<file path="config.mk">
export PLATFORM = asap7
export DESIGN_NAME = uart_rx_fifo
export DESIGN_NICKNAME = d
export VERILOG_FILES = /design/src/rtl/uart_rx_fifo.sv
export SDC_FILE = /design/constraint.sdc
export NUM_CORES = 1
export LEC_CHECK = 0
export BUFFER_PORTS_ARGS = -buffer_cell BUFx4_ASAP7_75t_R
export CAP_MARGIN = 20
export CORE_UTILIZATION = 47
export CORNER = TC
export CTS_CLUSTER_DIAMETER = 25
export DETAILED_ROUTE_END_ITERATION = 12
export PLACE_DENSITY = 0.68
export SYNTH_ARGS = -nofsm -noshare
export SYNTH_HDL_FRONTEND = slang
export SYNTH_SLANG_ARGS = --single-unit
</file>
<file path="constraint.sdc">
# times in ps, capacitances in fF
create_clock -name sysclk -period 262 [get_ports sysclk]
set_input_delay 13.1 -clock sysclk [delete_from_list [all_inputs] [get_ports sysclk]]
set_output_delay 13.1 -clock sysclk [all_outputs]
set_load 3 [all_outputs]
</file>
<file path="src/rtl/uart_rx_fifo.sv">
// Receive-side FIFO behind the UART receiver: stores each completed character
// with its framing/parity status and presents it on a first-word-fall-through port.
module uart_rx_fifo #(
  parameter int DBITS     = 8,
  parameter int DEPTH     = 16,
  parameter int AFULL_LVL = 12
) (
  input  logic                       sysclk,
  input  logic                       rst,
  input  logic [DBITS-1:0]           rx_data,
  input  logic                       rx_valid,
  input  logic                       framing_err,
  input  logic                       parity_err,
  input  logic                       flush,
  input  logic                       rd_ready,
  output logic                       rd_valid,
  output logic [DBITS-1:0]           rd_data,
  output logic                       rd_ferr,
  output logic                       rd_perr,
  output logic [$clog2(DEPTH):0]     count,
  output logic                       full,
  output logic                       empty,
  output logic                       almost_full,
  output logic                       overrun,
  input  logic                       clr_overrun
);

  localparam int AW = $clog2(DEPTH);
  localparam int CW = AW + 1;

  logic [DBITS+1:0] r_mem [DEPTH];
  logic [AW-1:0]    r_wr_ptr;
  logic [AW-1:0]    r_rd_ptr;
  logic [CW-1:0]    r_count;
  logic             r_overrun;

  logic             w_wr_ev;
  logic             w_rd_hs;
  logic             w_wr_acc;
  logic             w_ovr_set;
  logic             w_full;
  logic             w_empty;
  logic [DBITS+1:0] w_head;

  assign w_full    = (r_count == CW'(DEPTH));
  assign w_empty   = (r_count == '0);
  assign w_wr_ev   = rx_valid | framing_err | parity_err;
  assign w_rd_hs   = ~w_empty & rd_ready;
  // A full FIFO still accepts a write when the head leaves in the same cycle.
  assign w_wr_acc  = w_wr_ev & (~w_full | w_rd_hs);
  // A flushed write is discarded outright, so it cannot register as an overrun.
  assign w_ovr_set = w_wr_ev & w_full & ~w_rd_hs & ~flush;

  always_ff @(posedge sysclk) begin
    if (rst) begin
      r_wr_ptr <= '0;
      r_rd_ptr <= '0;
      r_count  <= '0;
    end else if (flush) begin
      r_wr_ptr <= '0;
      r_rd_ptr <= '0;
      r_count  <= '0;
    end else begin
      if (w_wr_acc) r_wr_ptr <= r_wr_ptr + 1'b1;
      if (w_rd_hs)  r_rd_ptr <= r_rd_ptr + 1'b1;
      case ({w_wr_acc, w_rd_hs})
        2'b10:   r_count <= r_count + 1'b1;
        2'b01:   r_count <= r_count - 1'b1;
        default: r_count <= r_count;
      endcase
    end
  end

  always_ff @(posedge sysclk) begin
    if (!rst && !flush && w_wr_acc)
      r_mem[r_wr_ptr] <= {parity_err, framing_err, rx_data};
  end

  always_ff @(posedge sysclk) begin
    if (rst)              r_overrun <= 1'b0;
    else if (w_ovr_set)   r_overrun <= 1'b1;
    else if (clr_overrun) r_overrun <= 1'b0;
  end

  assign w_head      = w_empty ? '0 : r_mem[r_rd_ptr];
  assign rd_valid    = ~w_empty;
  assign rd_data     = w_head[DBITS-1:0];
  assign rd_ferr     = w_head[DBITS];
  assign rd_perr     = w_head[DBITS+1];
  assign count       = r_count;
  assign full        = w_full;
  assign empty       = w_empty;
  assign almost_full = (r_count >= CW'(AFULL_LVL));
  assign overrun     = r_overrun;

endmodule

</file>
<file path="asap7_excerpts/config.mk">
# Excerpt of asap7/config.mk
# The design's config.mk overrides what is set with ?=.
export DONT_USE_CELLS          = *x1p*_ASAP7* *xp*_ASAP7*
export DONT_USE_CELLS          += SDF* ICG*
export PLACE_DENSITY ?= 0.60
export MIN_ROUTING_LAYER       ?= M2
export MIN_CLK_ROUTING_LAYER   ?= M4
export MAX_ROUTING_LAYER       ?= M7
</file>
<file path="asap7_excerpts/tech.lef">
# Excerpt of asap7/lef/asap7_tech_1x_201209.lef
LAYER M1
  TYPE ROUTING ;
  DIRECTION VERTICAL ;
  PITCH 0.036 ;
  WIDTH 0.018 ;
END M1
LAYER M2
  TYPE ROUTING ;
  DIRECTION HORIZONTAL ;
  WIDTH 0.018 ;
  PITCH 0.045 0.036 ;
END M2
LAYER M3
  TYPE ROUTING ;
  DIRECTION VERTICAL ;
  PITCH 0.036 ;
  WIDTH 0.018 ;
END M3
LAYER M4
  TYPE ROUTING ;
  DIRECTION HORIZONTAL ;
  PITCH 0.048 ;
  WIDTH 0.024 ;
END M4
LAYER M5
  TYPE ROUTING ;
  DIRECTION VERTICAL ;
  PITCH 0.048 ;
  WIDTH 0.024 ;
END M5
LAYER M6
  TYPE ROUTING ;
  DIRECTION HORIZONTAL ;
  PITCH 0.064 ;
  WIDTH 0.032 ;
END M6
LAYER M7
  TYPE ROUTING ;
  DIRECTION VERTICAL ;
  PITCH 0.064 ;
  WIDTH 0.032 ;
  TYPE ROUTING ;
  DIRECTION VERTICAL ;
END M7
# Excerpt of asap7/lef/asap7sc7p5t_28_R_1x_220121a.lef
SITE asap7sc7p5t
  CLASS CORE ;
  SIZE 0.054 BY 0.270 ;
END asap7sc7p5t
</file>
<file path="asap7_excerpts/setRC.tcl">
# Excerpt of asap7/setRC.tcl
# kohm/um and fF/um, for estimates until the routed wires are extracted.
set_layer_rc -layer M2 -resistance 4.62311E-02 -capacitance 1.84542E-01
set_layer_rc -layer M3 -resistance 3.63251E-02 -capacitance 1.53955E-01
set_layer_rc -layer M4 -resistance 2.03083E-02 -capacitance 1.89434E-01
set_layer_rc -layer M5 -resistance 1.93005E-02 -capacitance 1.71593E-01
set_layer_rc -layer M6 -resistance 1.18619E-02 -capacitance 1.76146E-01
set_layer_rc -layer M7 -resistance 1.25311E-02 -capacitance 1.47030E-01
set_wire_rc -signal -resistance 3.23151E-02 -capacitance 1.73323E-01
set_wire_rc -clock -resistance 5.13971E-02 -capacitance 1.44549E-01
</file>
<file path="asap7_excerpts/cells.lib">
/* An excerpt, not the whole library; the values are those that the flow read. It holds, for a
   selection of cell families, the type with the most instances after synthesis of run 1. It also
   covers part of the worst setup path after synthesis of run 1. Some of that path's arcs have their
   delay table, in full. The other tables are samples, cut to their first index points. Units and
   nominal conditions, the same in each file, are given once. Everything else is left out. */
/* asap7/lib/NLDM/asap7sc7p5t_AO_RVT_TT_nldm_211120.lib.gz */
library (asap7sc7p5t_AO_RVT_TT_nldm_211120) {
  delay_model : table_lookup;
  capacitive_load_unit (1,ff);
  leakage_power_unit : "1pW";
  time_unit : "1ps";
  voltage_unit : "1V";
  input_threshold_pct_fall : 50;
  input_threshold_pct_rise : 50;
  nom_temperature : 25;
  nom_voltage : 0.7;
  output_threshold_pct_fall : 50;
  output_threshold_pct_rise : 50;
  slew_lower_threshold_pct_fall : 10;
  slew_lower_threshold_pct_rise : 10;
  slew_upper_threshold_pct_fall : 90;
  slew_upper_threshold_pct_rise : 90;
  operating_conditions (PVT_0P7V_25C) {
    process : 1;
    temperature : 25;
    voltage : 0.7;
  }
  cell (AO21x1_ASAP7_75t_R) {
    area : 0.08748;
    leakage_power () {
      value : 121.333;
    }
    pin (Y) {
      direction : output;
      function : "(A1 * A2) + (B)";
    }
    pin (A1) {
      direction : input;
      capacitance : 0.556025;
    }
    pin (A2) {
      direction : input;
      capacitance : 0.57002;
    }
    pin (B) {
      direction : input;
      capacitance : 0.570737;
    }
  }
}
/* asap7/lib/NLDM/asap7sc7p5t_INVBUF_RVT_TT_nldm_220122.lib.gz */
library (asap7sc7p5t_INVBUF_RVT_TT_nldm_211120) {
  lu_table_template (delay_template_7x7_x1) {
    variable_1 : input_net_transition;
    variable_2 : total_output_net_capacitance;
  }
  cell (BUFx6f_ASAP7_75t_R) {
    area : 0.1458;
    pin (Y) {
      direction : output;
      function : "A";
      timing () {
        related_pin : "A";
        timing_sense : positive_unate;
        timing_type : combinational;
        cell_rise (delay_template_7x7_x1) {
          index_1 ("5, 10, 20, 40, 80, 160, 320");
          index_2 ("2.88, 5.76, 11.52, 23.04, 46.08, 92.16, 184.32");
          values ( \
            "14.6889, 17.1104, 21.3629, 29.3102, 44.8283, 75.684, 137.297", \
            "16.4199, 18.8364, 23.095, 31.0416, 46.5694, 77.4367, 139.047", \
            "19.7255, 22.1322, 26.3731, 34.3126, 49.7557, 80.5637, 142.182", \
            "24.7103, 27.1907, 31.4782, 39.4574, 54.9336, 85.8037, 147.427", \
            "31.5073, 34.1041, 38.4662, 46.4557, 61.9693, 92.7839, 154.335", \
            "40.4254, 43.3018, 47.886, 55.9021, 71.342, 102.21, 164.215", \
            "51.7087, 55.0676, 60.1395, 68.4044, 83.7605, 114.497, 176.085" \
          );
        }
      }
    }
    pin (A) {
      direction : input;
      capacitance : 1.20287;
    }
  }
  cell (INVx1_ASAP7_75t_R) {
    area : 0.04374;
    leakage_power () {
      value : 51.1588;
    }
    pin (Y) {
      direction : output;
      function : "!A";
    }
    pin (A) {
      direction : input;
      capacitance : 0.619928;
    }
  }
}
/* asap7/lib/NLDM/asap7sc7p5t_OA_RVT_TT_nldm_211120.lib.gz */
library (asap7sc7p5t_OA_RVT_TT_nldm_211120) {
  cell (OA21x2_ASAP7_75t_R) {
    area : 0.10206;
    leakage_power () {
      value : 177.822;
    }
    pin (Y) {
      direction : output;
      function : "(A1 * B) + (A2 * B)";
    }
    pin (A1) {
      direction : input;
      capacitance : 0.554684;
    }
    pin (A2) {
      direction : input;
      capacitance : 0.584891;
    }
    pin (B) {
      direction : input;
      capacitance : 0.572654;
    }
  }
}
/* asap7/lib/NLDM/asap7sc7p5t_SEQ_RVT_TT_nldm_220123.lib */
library (asap7sc7p5t_SEQ_RVT_TT_nldm_220123) {
  lu_table_template (delay_template_7x7) {
    variable_1 : input_net_transition;
    variable_2 : total_output_net_capacitance;
  }
  power_lut_template (passive_power_template_7x1) {
    variable_1 : input_transition_time;
  }
  cell (DFFHQNx1_ASAP7_75t_R) {
    area : 0.2916;
    leakage_power () {
      value : 229.737;
    }
    pin (QN) {
      direction : output;
      function : "IQN";
      timing () {
        related_pin : "CLK";
        timing_sense : non_unate;
        timing_type : rising_edge;
        cell_rise (delay_template_7x7) {
          index_1 ("5, 10, 20, 40, 80, 160, 320");
          index_2 ("0.72, 1.44, 2.88, 5.76, 11.52, 23.04, 46.08");
          values ( \
            "46.8856, 51.7585, 59.6949, 73.0025, 96.6372, 142.289, 233.065", \
            "48.6113, 53.4897, 61.4278, 74.7336, 98.3684, 144.016, 234.801", \
            "51.8696, 56.7494, 64.6866, 77.9935, 101.628, 147.28, 238.056", \
            "57.2704, 62.1524, 70.0953, 83.3979, 107.046, 152.682, 243.462", \
            "64.7174, 69.5804, 77.5282, 90.8352, 114.478, 160.117, 250.894", \
            "74.8327, 79.7006, 87.6505, 100.964, 124.6, 170.263, 261.046", \
            "88.0252, 92.9301, 100.866, 114.184, 137.832, 183.475, 274.383" \
          );
        }
      }
    }
    pin (CLK) {
      direction : input;
      capacitance : 0.474736;
      internal_power () {
        when : "(!D * !QN)";
        fall_power (passive_power_template_7x1) {
          index_1 ("5, 10, 20");
          values ( \
            "0.573837, 0.570405, 0.564506" \
          );
        }
      }
    }
    pin (D) {
      direction : input;
      capacitance : 0.558822;
    }
    ff (IQN,IQNN) {
      clocked_on : "CLK";
      next_state : "!D";
    }
  }
}
/* asap7/lib/NLDM/asap7sc7p5t_SIMPLE_RVT_TT_nldm_211120.lib.gz */
library (asap7sc7p5t_SIMPLE_RVT_TT_nldm_211120) {
  power_lut_template (power_template_7x7_x1) {
    variable_1 : input_transition_time;
    variable_2 : total_output_net_capacitance;
  }
  cell (NAND2x1_ASAP7_75t_R) {
    area : 0.08748;
    leakage_power () {
      value : 91.2355;
    }
    pin (Y) {
      direction : output;
      function : "(!A) + (!B)";
      internal_power () {
        related_pin : "B";
        rise_power (power_template_7x7_x1) {
          index_1 ("5, 10, 20");
          index_2 ("0.72, 1.44, 2.88");
          values ( \
            "0.193895, 0.201608, 0.207855", \
            "0.186267, 0.19231, 0.1993", \
            "0.178721, 0.183319, 0.190284" \
          );
        }
      }
    }
    pin (A) {
      direction : input;
      capacitance : 0.990183;
    }
    pin (B) {
      direction : input;
      capacitance : 0.990331;
    }
  }
}
</file>
# --- Cells and area after synthesis of run 1, for the excerpt's cell types ---
synth_cell_usage:
  columns: ["lib_cell", "count", "area_um2"]
  rows:
  - ["DFFHQNx1", 178, 51.905]
  - ["NAND2x1", 170, 14.872]
  - ["OA21x2", 97, 9.900]
  - ["INVx1", 95, 4.155]
  - ["AO21x1", 78, 6.823]
  - ["BUFx6f", 13, 1.895]
  - ["other types (29)", 361, 35.561]
  - ["total", 992, 125.111]

# --- Worst setup path after synthesis of run 1, arc by arc ---
# Ideal clock, no wire load.
synth_path_start:
  path_kind: "reg-to-reg"
  launch_clk_at_ps: 0.0
synth_path_arcs:
  columns: ["lib_cell", "pins", "edges", "input_transition_ps", "load_fF", "arc_delay_ps", "out_arrival_ps"]
  rows:
  - ["DFFHQNx1", "CLK -> QN", "rise -> rise", 0.0, 1.20, 48.4, 48.4]
  - ["BUFx6f", "A -> Y", "rise -> rise", 22.5, 5.94, 22.9, 71.3]
  - ["AND5x2", "D -> Y", "rise -> rise", 13.3, 7.10, 54.4, 125.7]
  - ["NOR3x2", "B -> Y", "rise -> fall", 41.1, 3.30, 25.2, 150.9]
  - ["FAx1", "CI -> CON", "fall -> rise", 26.0, 2.06, 35.9, 186.8]
  - ["AND3x1", "C -> Y", "rise -> rise", 59.8, 0.44, 29.6, 216.5]
  - ["AO32x1", "B1 -> Y", "rise -> rise", 11.4, 1.51, 29.1, 245.6]
  - ["XNOR2x1", "B -> Y", "rise -> rise", 20.5, 0.53, 22.4, 267.9]
  - ["AND2x2", "B -> Y", "rise -> rise", 21.2, 0.56, 22.2, 290.1]
synth_path_end:
  t_arrival_ps: 290.1
  t_required_ps: 245.1
  setup_slack_ps: -45.1

==> run metrics, run 1 <==
status=complete, but fails checks; violated checks=negative setup slack; CTS Buffer Depth=2; pin count of the biggest net entering global routing=41; fmax=2624 MHz; worst vdd ir=6.701 mV; Synth warnings=1; Net Sw Power=517.3 uW; RSZ-0062 raised after global routing=yes; Final Setup Violations=176; die width=18.32 um; largest family of logic cells by synthesized area=simple AND/OR/NAND/NOR gates; area of the multi-input gates=68.29 sq um; final RePlAce weighted congestion=0.5486; Compound-Gate Fraction of Synth Area=21.55%; via count=9270; dpl cell area=133.8 sq um; via/cell ratio=7.334; Worst Hold Slack=5.484 ps; leakage power=181.8 nW; die footprint=335.4 sq um; commonest non-fill, non-tap cells in the layout=177 x DFFHQNx1, 106 x NAND2x1, 97 x OA21x2; CTS tree=done; mapped cell area=125.1 sq um; IO Port Bufs=35; # IOs=36; switch share=24.57%; cell internal pwr=1.588 mW; vias in the first global route=7955; Tmin final=381.1 ps; sequential share of power=44.9%; CP Cell Sequence=BUFx6f -> BUFx3 -> NAND2x1 -> OA211x2 -> OR3x1 -> AND3x1 -> OA21x2 -> BUFx4; final WL=3023 um; Req. time, crit path=249 ps; HPWL after detailed placement=1632 um; first-pass GRT wire length=4287 um; die height=18.32 um; Antenna Nets Post-Route=0; DRT Pass-1 Iters=4; max-slew violations=0; clk_skew=6.838 ps; Worst setup SP type=register; synth-to-layout area growth=26.84%; clock sink count=178; Nets=1148; CTS Buf Count=17; Root Buffer=BUFx4; sequential area share after synthesis=41.49%; ANT cells=0; fillers=1262; relative slew slack=70.33%; crit path DAT=368 ps; Reg area=51.93 sq um; clock power share=38.9%; Max Cap Viol=0; xor/xnor share of the synthesized area=1.072%; Setup CP Type=register to output port; Mean Syn Cell Area=0.1261 sq um; post-synth net total=1009; crit path capture type=output port; adder-cell share of the synthesized area=0.1632%; Core ar.=263.3 sq um; Setup WS post-layout=-119.1 ps; Logic pwr share=16.2%; crit path buf inv count=3; share of post-route cells with drive strength above 1=49.39%; Netlist cell types=35; Worst-path clk slew=19 ps; ys flop type=DFFHQNx1; asr flop ratio synth=0%; Power Total=2.106 mW; measured slew at the worst slew-check pin=94.95 ps; Final Cell Area=158.7 sq um; placement row count=60; number of synthesized register bits=178; CP peak stage delay=71 ps; Crit path max-delay family=buffers and inverters; Tcrit/Tclk final=145.5%; gr usage total=10.08%; CP max stage cell=DFFHQNx3; Residual DRC=0; DR WL/cell=2.392 um; CP Max Fanout=9; power per cell area=13270 mW/mm^2; H-Tree Depth=4; Hold WC Path Type=primary input to register; final hold vios=0; commonest non-fill, non-tap cell in the layout=DFFHQNx1; Initial Util=47.51%; total congestion overflow=0; initial DRC count=177; clock latency at the later pin of the worst-skew pair=87 ps; Synth Instances=992; area share of and/or/nand/nor cells after synthesis=26.26%
registers in the layout, indices dropped and copies added (netlist names), named ones only:
register  count
r_rd_ptr      4
r_wr_ptr      4
overrun       1
r_mem       160
count         5
worst paths after layout:
kind | start | end | slack [ps] | cells past startpoint
worst max-delay path | register | rd_data[3] | -119 | 8
worst min-delay path | flush | r_wr_ptr[1] | 5 | 4
worst max register to register | count[2] | r_mem[11][9] | -35 | 8
worst min register to register | r_mem[10][9] | r_mem[10][9] | 66 | 2
power by group through the flow:
stage               clock network (mW)  logic [mW]  registers (mW)
global route                     0.845       0.355           0.948
CTS                              0.820       0.319           0.937
floorplan                            0       0.234           0.960
global placement                     0       0.290           0.964
finish                           0.818       0.341           0.946
detailed placement                   0       0.292           0.964
cell usage after synthesis, types with 2 or more instances:
library cell,instances,area [sq um]
DFFHQNx1,178,51.90
NAND2x1,170,14.87
OA21x2,97,9.900
INVx1,95,4.155
OA211x2,81,9.448
AO21x1,78,6.823
NOR2x1,69,6.036
OR3x1,52,4.549
BUFx2,48,3.499
AND3x1,28,2.449
AND2x2,18,1.575
BUFx3,15,1.312
BUFx6f,13,1.895
OR4x1,9,0.9185
AND4x1,6,0.6124
BUFx4f,5,0.5832
BUFx5,3,0.3499
XNOR2x1,3,0.5249
XNOR2x2,3,0.4811
AND5x2,2,0.5832
AO21x2,2,0.2041
AOI21x1,2,0.2333
NOR3x1,2,0.3208
OAI21x1,2,0.2333
layout make-up:
cell class / count / share of cell area (%)
Multi-Input combinational cell: 635 / 43.04
Clock buffer: 25 / 3.657
Tap cell: 120 / 2.205
Sequential cell: 178 / 32.73
Clock inverter: 7 / 0.7534
Timing Repair Buffer: 203 / 14.85
Inverter: 96 / 2.775
cell families after synthesis:
logic type               after synthesis
AO/OA/AOI/OAI                        263
buffers and inverters                180
AND/OR/NAND/NOR                      362
adder cells (fa/ha/maj)                1
XOR/XNOR                               8
flip-flops                           178
worst min-delay path: stages:
cell,delay (ps)
BUFx4,22
NOR2x1,20
BUFx3,31
AND3x1,19
per-stage QoR:
stage	worst slack, ps	cells	TNS [ps]	util [%]
global route	-127.6	1264	-5471	60.27
CTS	-112.6	1240	-2185	56.43
global placement	-20.22	1144	-303.3	50.82
finish	-119.1	1264	-3978	60.27
detailed placement	-21.79	1144	-378.1	50.82
floorplan	-41.97	992	-69.92	-
metal layers:
layer,wire [um],part of all wire (%),vias to the layer above,track usage [%]
M1,-,-,3551,-
M2,1120,37,5082,23.78
M6,0,0,0,0
M5,58,1.9,2,1.721
M3,1561,52,575,21.20
M4,280,9.3,60,2.171
M7,0,0,-,0
repair_timing:
item | in CTS | in global routing
setup buffers | 14 | 16
hold endpoints to repair | 159 | 0
resized for setup | 79 | 172
gates cloned | 18 | 14
hold buffers | 32 | 0
pin swaps | 17 | 30
setup endpoints to repair | 83 | 185
Note: power is estimated with default switching activity, not from simulation.
==> inputs of run 2 (changes only) <==
CTS_BUF_LIST = BUFx2_ASAP7_75t_R BUFx4_ASAP7_75t_R BUFx8_ASAP7_75t_R   (was unset)
==> run metrics, run 2 (synthesis gave the netlist of run 1 again) <==
die footprint=335.4 sq um (unchanged); CTS Buffer Depth=2 (unchanged); clk_skew=6.014 ps (was 6.838 ps); Req. time, crit path=249 ps (about the same); violated checks=negative setup slack (unchanged); RSZ-0062 raised after global routing=yes (unchanged); Final Cell Area=152.7 sq um (was 158.7 sq um); placement row count=60 (unchanged); Worst setup SP type=register (unchanged); first-pass GRT wire length=4237 um (was 4287 um); initial DRC count=162 (was 177); DP Worst Slack=-21.79 ps (unchanged); HPWL after detailed placement=1632 um (unchanged); dpl cell area=133.8 sq um (unchanged); power per cell area=12010 mW/mm^2 (was 13270 mW/mm^2); share of post-route cells with drive strength above 1=45.22% (was 49.39%); max-slew violations=0 (unchanged); gr usage total=9.902% (was 10.08%); commonest non-fill, non-tap cell in the layout=DFFHQNx1 (unchanged); Root Buffer=BUFx4 (unchanged); CTS Buf Count=17 (unchanged); R2R Setup Slk=-38 ps (was -35 ps); total congestion overflow=0 (unchanged); vias in the first global route=7943 (was 7955); Setup WS post-layout=-112.0 ps (was -119.1 ps); crit path capture type=output port (unchanged); clock sink count=178 (unchanged); die width=18.32 um (unchanged); Final Setup Violations=187 (was 176); CP Max Fanout=9 (unchanged); Max Cap Viol=0 (unchanged); Setup CP Type=register to output port (unchanged); CP max stage cell=DFFHQNx3 (unchanged); DP Cell Count=1144 (unchanged); # IOs=36 (unchanged); final WL=2850 um (was 3023 um); DRT Pass-1 Iters=4 (unchanged); Antenna Nets Post-Route=0 (unchanged); final hold vios=0 (unchanged); leakage power=170.9 nW (was 181.8 nW); via count=9031 (was 9270); crit path buf inv count=3 (unchanged); commonest non-fill, non-tap cells in the layout=177 x DFFHQNx1, 140 x NAND2x1, 97 x OA21x2 (was 177 x DFFHQNx1, 106 x NAND2x1, 97 x OA21x2); fmax=2674 MHz (was 2624 MHz); via/cell ratio=7.173 (was 7.334); Worst Hold Slack=4.761 ps (was 5.484 ps); CP Cell Sequence=BUFx6f -> BUFx3 -> NAND2x1 -> OA211x2 -> OR3x1 -> AND3x1 -> OA21x2 -> BUFx4 (unchanged); fillers=1318 (was 1262); DR WL/cell=2.264 um (was 2.392 um); Tcrit/Tclk final=142.8% (was 145.5%); relative slew slack=71.43% (was 70.33%); worst vdd ir=4.934 mV (was 6.701 mV); Crit path max-delay family=buffers and inverters (unchanged); status=complete, but fails checks (unchanged); pin count of the biggest net entering global routing=41 (unchanged); Initial Util=47.51% (unchanged); CTS tree=done (unchanged); die height=18.32 um (unchanged); Tmin final=374.0 ps (was 381.1 ps); Residual DRC=0 (unchanged); clock latency at the later pin of the worst-skew pair=82 ps (was 87 ps); synth-to-layout area growth=22.08% (was 26.84%); Worst-path clk slew=21 ps (was 19 ps); IO Port Bufs=35 (unchanged); Core ar.=263.3 sq um (unchanged); measured slew at the worst slew-check pin=91.41 ps (was 94.95 ps); crit path DAT=361 ps (was 368 ps); H-Tree Depth=4 (unchanged); flip-flop count of the largest register after layout=160 (unchanged); Setup TNS=-5501 ps (was -3978 ps); Nets=1143 (was 1148); ANT cells=0 (unchanged); CP peak stage delay=69 ps (was 71 ps); Hold WC Path Type=primary input to register (unchanged); largest reg by FF count=r_mem (unchanged); non-filler cells, final=1259 (was 1264); final RePlAce weighted congestion=0.5486 (unchanged)
-- run 2: path summary, 6_finish.rpt --
kind,startpoint,to,cells past startpoint
setup reg to reg,count[3],r_mem[15][8],8
setup / recovery,register,rd_data[3],8
hold / removal,rd_ready,overrun,5
hold reg to reg,r_mem[7][5],r_mem[7][5],2
-- run 2: through the flow --
| stage | utilization [%] | total power, mW |
|---|---|---|
| 6_report | 58.01 | 1.835 |
| 5_1_grt | 58.01 | 1.877 |
| 4_1_cts | 55.45 | 1.818 |
| 3_5_place_dp | 50.82 | 1.256 |
| 3_3_place_gp | 50.82 | 1.254 |
| 2_1_floorplan | - | 1.194 |
-- run 2: worst min-delay path: cells and delay by family --
kind,cells,cell delay [ps]
buffers and inverters,2,39
AOI/OAI and AO/OA,1,18
and+or+nand+nor,2,31
-- run 2: final cells by class --
class / count / area, sq um / area share (%)
multi-input combinational: 635 / 65.80 / 43.08
sequential: 178 / 51.93 / 34.00
timing repair buffer: 198 / 22.39 / 14.66
inverter: 96 / 4.418 / 2.892
tap: 120 / 3.499 / 2.291
clock buffer: 18 / 2.974 / 1.947
clock inverter: 14 / 1.720 / 1.126
-- run 2: repair_timing --
action	CTS	global route
endpoints found under the setup margin	86	184
setup buffers	14	16
cloned	18	8
endpoints found under the hold margin	149	0
pin swaps	17	24
resized for setup	77	109
hold buffers	30	0
-- run 2: per-layer routing --
layer,global-route usage (%),wire (um)
M7,0,0
M6,0,0
M5,1.887,39
M4,2.056,262
M3,20.45,1433
M2,23.71,1115
-- run 2: report_power, final --
part	switching [mW]	leakage [nW]	internal [mW]	total, mW
Sequential	0.0512	39.0	0.888	0.939
Combinational	0.129	126	0.202	0.331
Clock	0.320	5.55	0.244	0.564
Total	0.501	171	1.33	1.83
==> inputs of run 3 (changes only) <==
ABC_AREA = 1   (was unset)
==> run metrics, run 3 <==
status=complete, but fails checks (unchanged); violated checks=negative setup slack (unchanged); R2R Setup Slk=-64 ps (was -38 ps); Most Frequent Cell on Critical Path=AO21x1; leakage power=218.5 nW (was 170.9 nW); clk_skew=8.123 ps (was 6.014 ps); fmax=2704 MHz (was 2674 MHz); worst r2r path cells=11 (was 8); RSZ-0062 raised after global routing=yes (unchanged); CTS Buf Count=17 (unchanged); sequential area share after synthesis=34.55% (was 41.49%); power per cell area=11040 mW/mm^2 (was 12010 mW/mm^2); measured slew at the worst slew-check pin=136.2 ps (was 91.41 ps); Max Cap Viol=0 (unchanged); die width=19.88 um (was 18.32 um); commonest non-fill, non-tap cells in the layout=176 x DFFHQNx1, 159 x NAND2x1, 132 x INVx1 (was 177 x DFFHQNx1, 140 x NAND2x1, 97 x OA21x2); DR WL/cell=2.373 um (was 2.264 um); die footprint=395.1 sq um (was 335.4 sq um); Final Setup Violations=185 (was 187); relative slew slack=57.43% (was 71.43%); clock sink count=178 (unchanged); Nets=1383 (was 1143); commonest non-fill, non-tap cell in the layout=DFFHQNx1 (unchanged); clock power share=27.7% (was 30.8%); CP Cell Sequence=BUFx6f -> BUFx16f -> AO21x1 -> AO21x1 -> AO21x1 -> NAND2x1 -> AO21x1 -> AOI21x1 -> BUFx6f (was BUFx6f -> BUFx3 -> NAND2x1 -> OA211x2 -> OR3x1 -> AND3x1 -> OA21x2 -> BUFx4); largest reg by FF count=r_mem (unchanged); Residual DRC=0 (unchanged); HPWL after detailed placement=2069 um (was 1632 um); number of synthesized register bits=178 (unchanged); crit path DAT=357 ps (was 361 ps); via/cell ratio=7.477 (was 7.173); first-pass GRT wire length=5292 um (was 4237 um); sequential share of power=44.2% (was 51.2%); Net Sw Power=652.9 uW (was 500.7 uW); Tcrit/Tclk final=141.1% (was 142.8%); flip-flop count of the largest register after layout=160 (unchanged); Core ar.=312.7 sq um (was 263.3 sq um); initial DRC count=242 (was 162); ANT cells=0 (unchanged); switch share=31.14% (was 27.29%); Critical Path Stages=9 (was 8); non-filler cells, final=1509 (was 1259); Hold WC Path Type=primary input to register (unchanged); crit path capture type=output port (unchanged); RR Endpoint=r_mem[4][1] (was r_mem[15][8]); Mean Syn Cell Area=0.1211 sq um (was 0.1261 sq um); ranking of synthesized cells by area=DFFHQNx1 35%, AOI21x1 9.5%, NAND2x1 9.4% (was DFFHQNx1 41%, NAND2x1 12%, OA21x2 7.9%); vias in the first global route=9942 (was 7943); cell internal pwr=1.443 mW (was 1.334 mW); Crit path max-delay family=compound AO/OA/AOI/OAI gates (was buffers and inverters); Post-synth top cells=178 x DFFHQNx1, 162 x NAND2x1, 136 x INVx1 (was 178 x DFFHQNx1, 170 x NAND2x1, 97 x OA21x2); Netlist cell types=31 (was 35); DP Cell Count=1386 (was 1144); Synth top area share=34.55% (was 41.49%); share of post-route cells with drive strength above 1=27.56% (was 45.22%); Antenna Nets Post-Route=0 (unchanged); IO Port Bufs=35 (unchanged); post-synth net total=1257 (was 1009); Req. time, crit path=249 ps (about the same); gr usage total=10.78% (was 9.902%); clock latency at the later pin of the worst-skew pair=86 ps (was 82 ps); Root Buffer=BUFx4 (unchanged); Setup CP Type=register to output port (unchanged); H-Tree Depth=4 (unchanged); CP Max Fanout=5 (was 9); max-slew violations=0 (unchanged); worst flop-to-flop path startpoint=count[0] (was count[3]); Worst Setup EP=rd_data[0] (was rd_data[3]); die height=19.88 um (was 18.32 um); Worst setup SP type=register (unchanged); ys flop type=DFFHQNx1 (unchanged); Power Total=2.097 mW (was 1.835 mW); total congestion overflow=0 (unchanged); Worst-path clk slew=21 ps (about the same); asr flop ratio synth=0% (unchanged); CTS Buffer Depth=2 (unchanged); Logic pwr share=28.1% (was 18.1%); final WL=3581 um (was 2850 um); crit path buf inv count=3 (unchanged); DRT Pass-1 Iters=6 (was 4); Worst Hold Slack=8.358 ps (was 4.761 ps); Initial Util=48.03% (was 47.51%); worst vdd ir=3.739 mV (was 4.934 mV); CTS tree=done (unchanged); final hold vios=0 (unchanged); synth-to-layout area growth=26.47% (was 22.08%); largest area contributor in the netlist=DFFHQNx1 (unchanged); Setup WS post-layout=-107.8 ps (was -112.0 ps); mapped cell area=150.2 sq um (was 125.1 sq um); pin count of the biggest net entering global routing=81 (was 41); via count=11280 (was 9031); Synth warnings=1 (unchanged); Tmin final=369.8 ps (was 374.0 ps); Synth Instances=1240 (was 992); most frequent cell after synthesis=DFFHQNx1 (unchanged); CP max stage cell=DFFHQNx2 (was DFFHQNx3); # IOs=36 (unchanged); placement row count=65 (was 60); final RePlAce weighted congestion=0.5436 (was 0.5486); CP peak stage delay=78 ps (was 69 ps)
==> run 3: changes by cell type after synthesis, sizes merged, moves of 33 or more <==
cell   previous run  this run
AND3             29        65
AND4              7        43
AO21             80       127
AOI21             2       122
BUF              84       117
INV              96       139
NAND3             0        62
NOR2             69       113
OA21             97        51
OA211            81         0
OR3              52         2
==> run 3: metrics by stage <==
stage | utilization (%) | cell area (sq um) | TNS, ps | worst slack, ps
after detailed placement | 52.52 | 164.3 | -2962 | -32.42
after floorplan | - | 159.2 | -4249 | -37.71
after global routing | 60.75 | 190.0 | -10555 | -120.2
after global placement | 52.52 | 164.3 | -2527 | -28.89
after CTS | 58.96 | 184.4 | -6023 | -109.3
final | 60.75 | 190.0 | -8765 | -107.8
==> run 3: worst min-delay path by stage <==
stage	endpoint	cells past startpoint	from
after global routing	r_mem[13][2]	5	rx_data[2]
after global placement	overrun	3	clr_overrun
after detailed placement	overrun	3	clr_overrun
final	register	6	rd_ready
after floorplan	overrun	2	clr_overrun
after CTS	r_mem[13][2]	5	rx_data[2]
==> run 3: power groups by stage <==
stage          clock network, mW  logic (mW)  registers, mW
2_1_floorplan                  0       0.376          0.956
3_3_place_gp                   0       0.472          0.958
3_5_place_dp                   0       0.474          0.959
4_1_cts                    0.582       0.572          0.927
5_1_grt                    0.605       0.614          0.929
6_report                   0.580       0.590          0.927
==> run 3: worst min-delay path, stage by stage <==
cell and delay (ps):
BUFx2 15, BUFx4 24, BUFx2 19, OAI21x1 9
AO21x1 20, NOR2x1 10
==> run 3: kinds of logic (layout without fill, tap and decap cells) <==
family / after synthesis / after routing / share of synthesized area [%]
AO/OA/AOI/OAI: 345 / 345 / 23.93
XOR/XNOR: 5 / 5 / 0.5338
adder cells (fa/ha/maj): 1 / 1 / 0.1359
buffers and inverters: 256 / 394 / 10.74
flip-flops: 178 / 178 / 34.55
AND/OR/NAND/NOR: 455 / 456 / 30.10
==> run 3: per-layer routing <==
| layer | wire [um] | GRT usage, % |
|---|---|---|
| M2 | 1340 | 25.37 |
| M3 | 1823 | 22.76 |
| M4 | 382 | 2.553 |
| M5 | 34 | 1.380 |
| M6 | 0 | 0 |
| M7 | 0 | 0 |
==> run 3: cell type report <==
| class | instances | area [sq um] |
|---|---|---|
| multi-input cells | 807 | 88.15 |
| inverters | 139 | 6.328 |
| clock buffers | 18 | 3.076 |
| clock inverters | 14 | 1.312 |
| repair buffers | 223 | 35.39 |
| flip-flops and latches | 178 | 51.93 |
| fillers | 1477 | 122.8 |
| well taps | 130 | 3.791 |
==> run 3: repair_timing <==
| item | in CTS | in global routing |
|---|---|---|
| setup buffers | 21 | 11 |
| pin swaps | 39 | 53 |
| hold buffers | 27 | 0 |
| gates cloned | 22 | 15 |
| gates resized for setup | 168 | 59 |
| hold endpoints to repair | 63 | 0 |
| setup endpoints to repair | 177 | 186 |
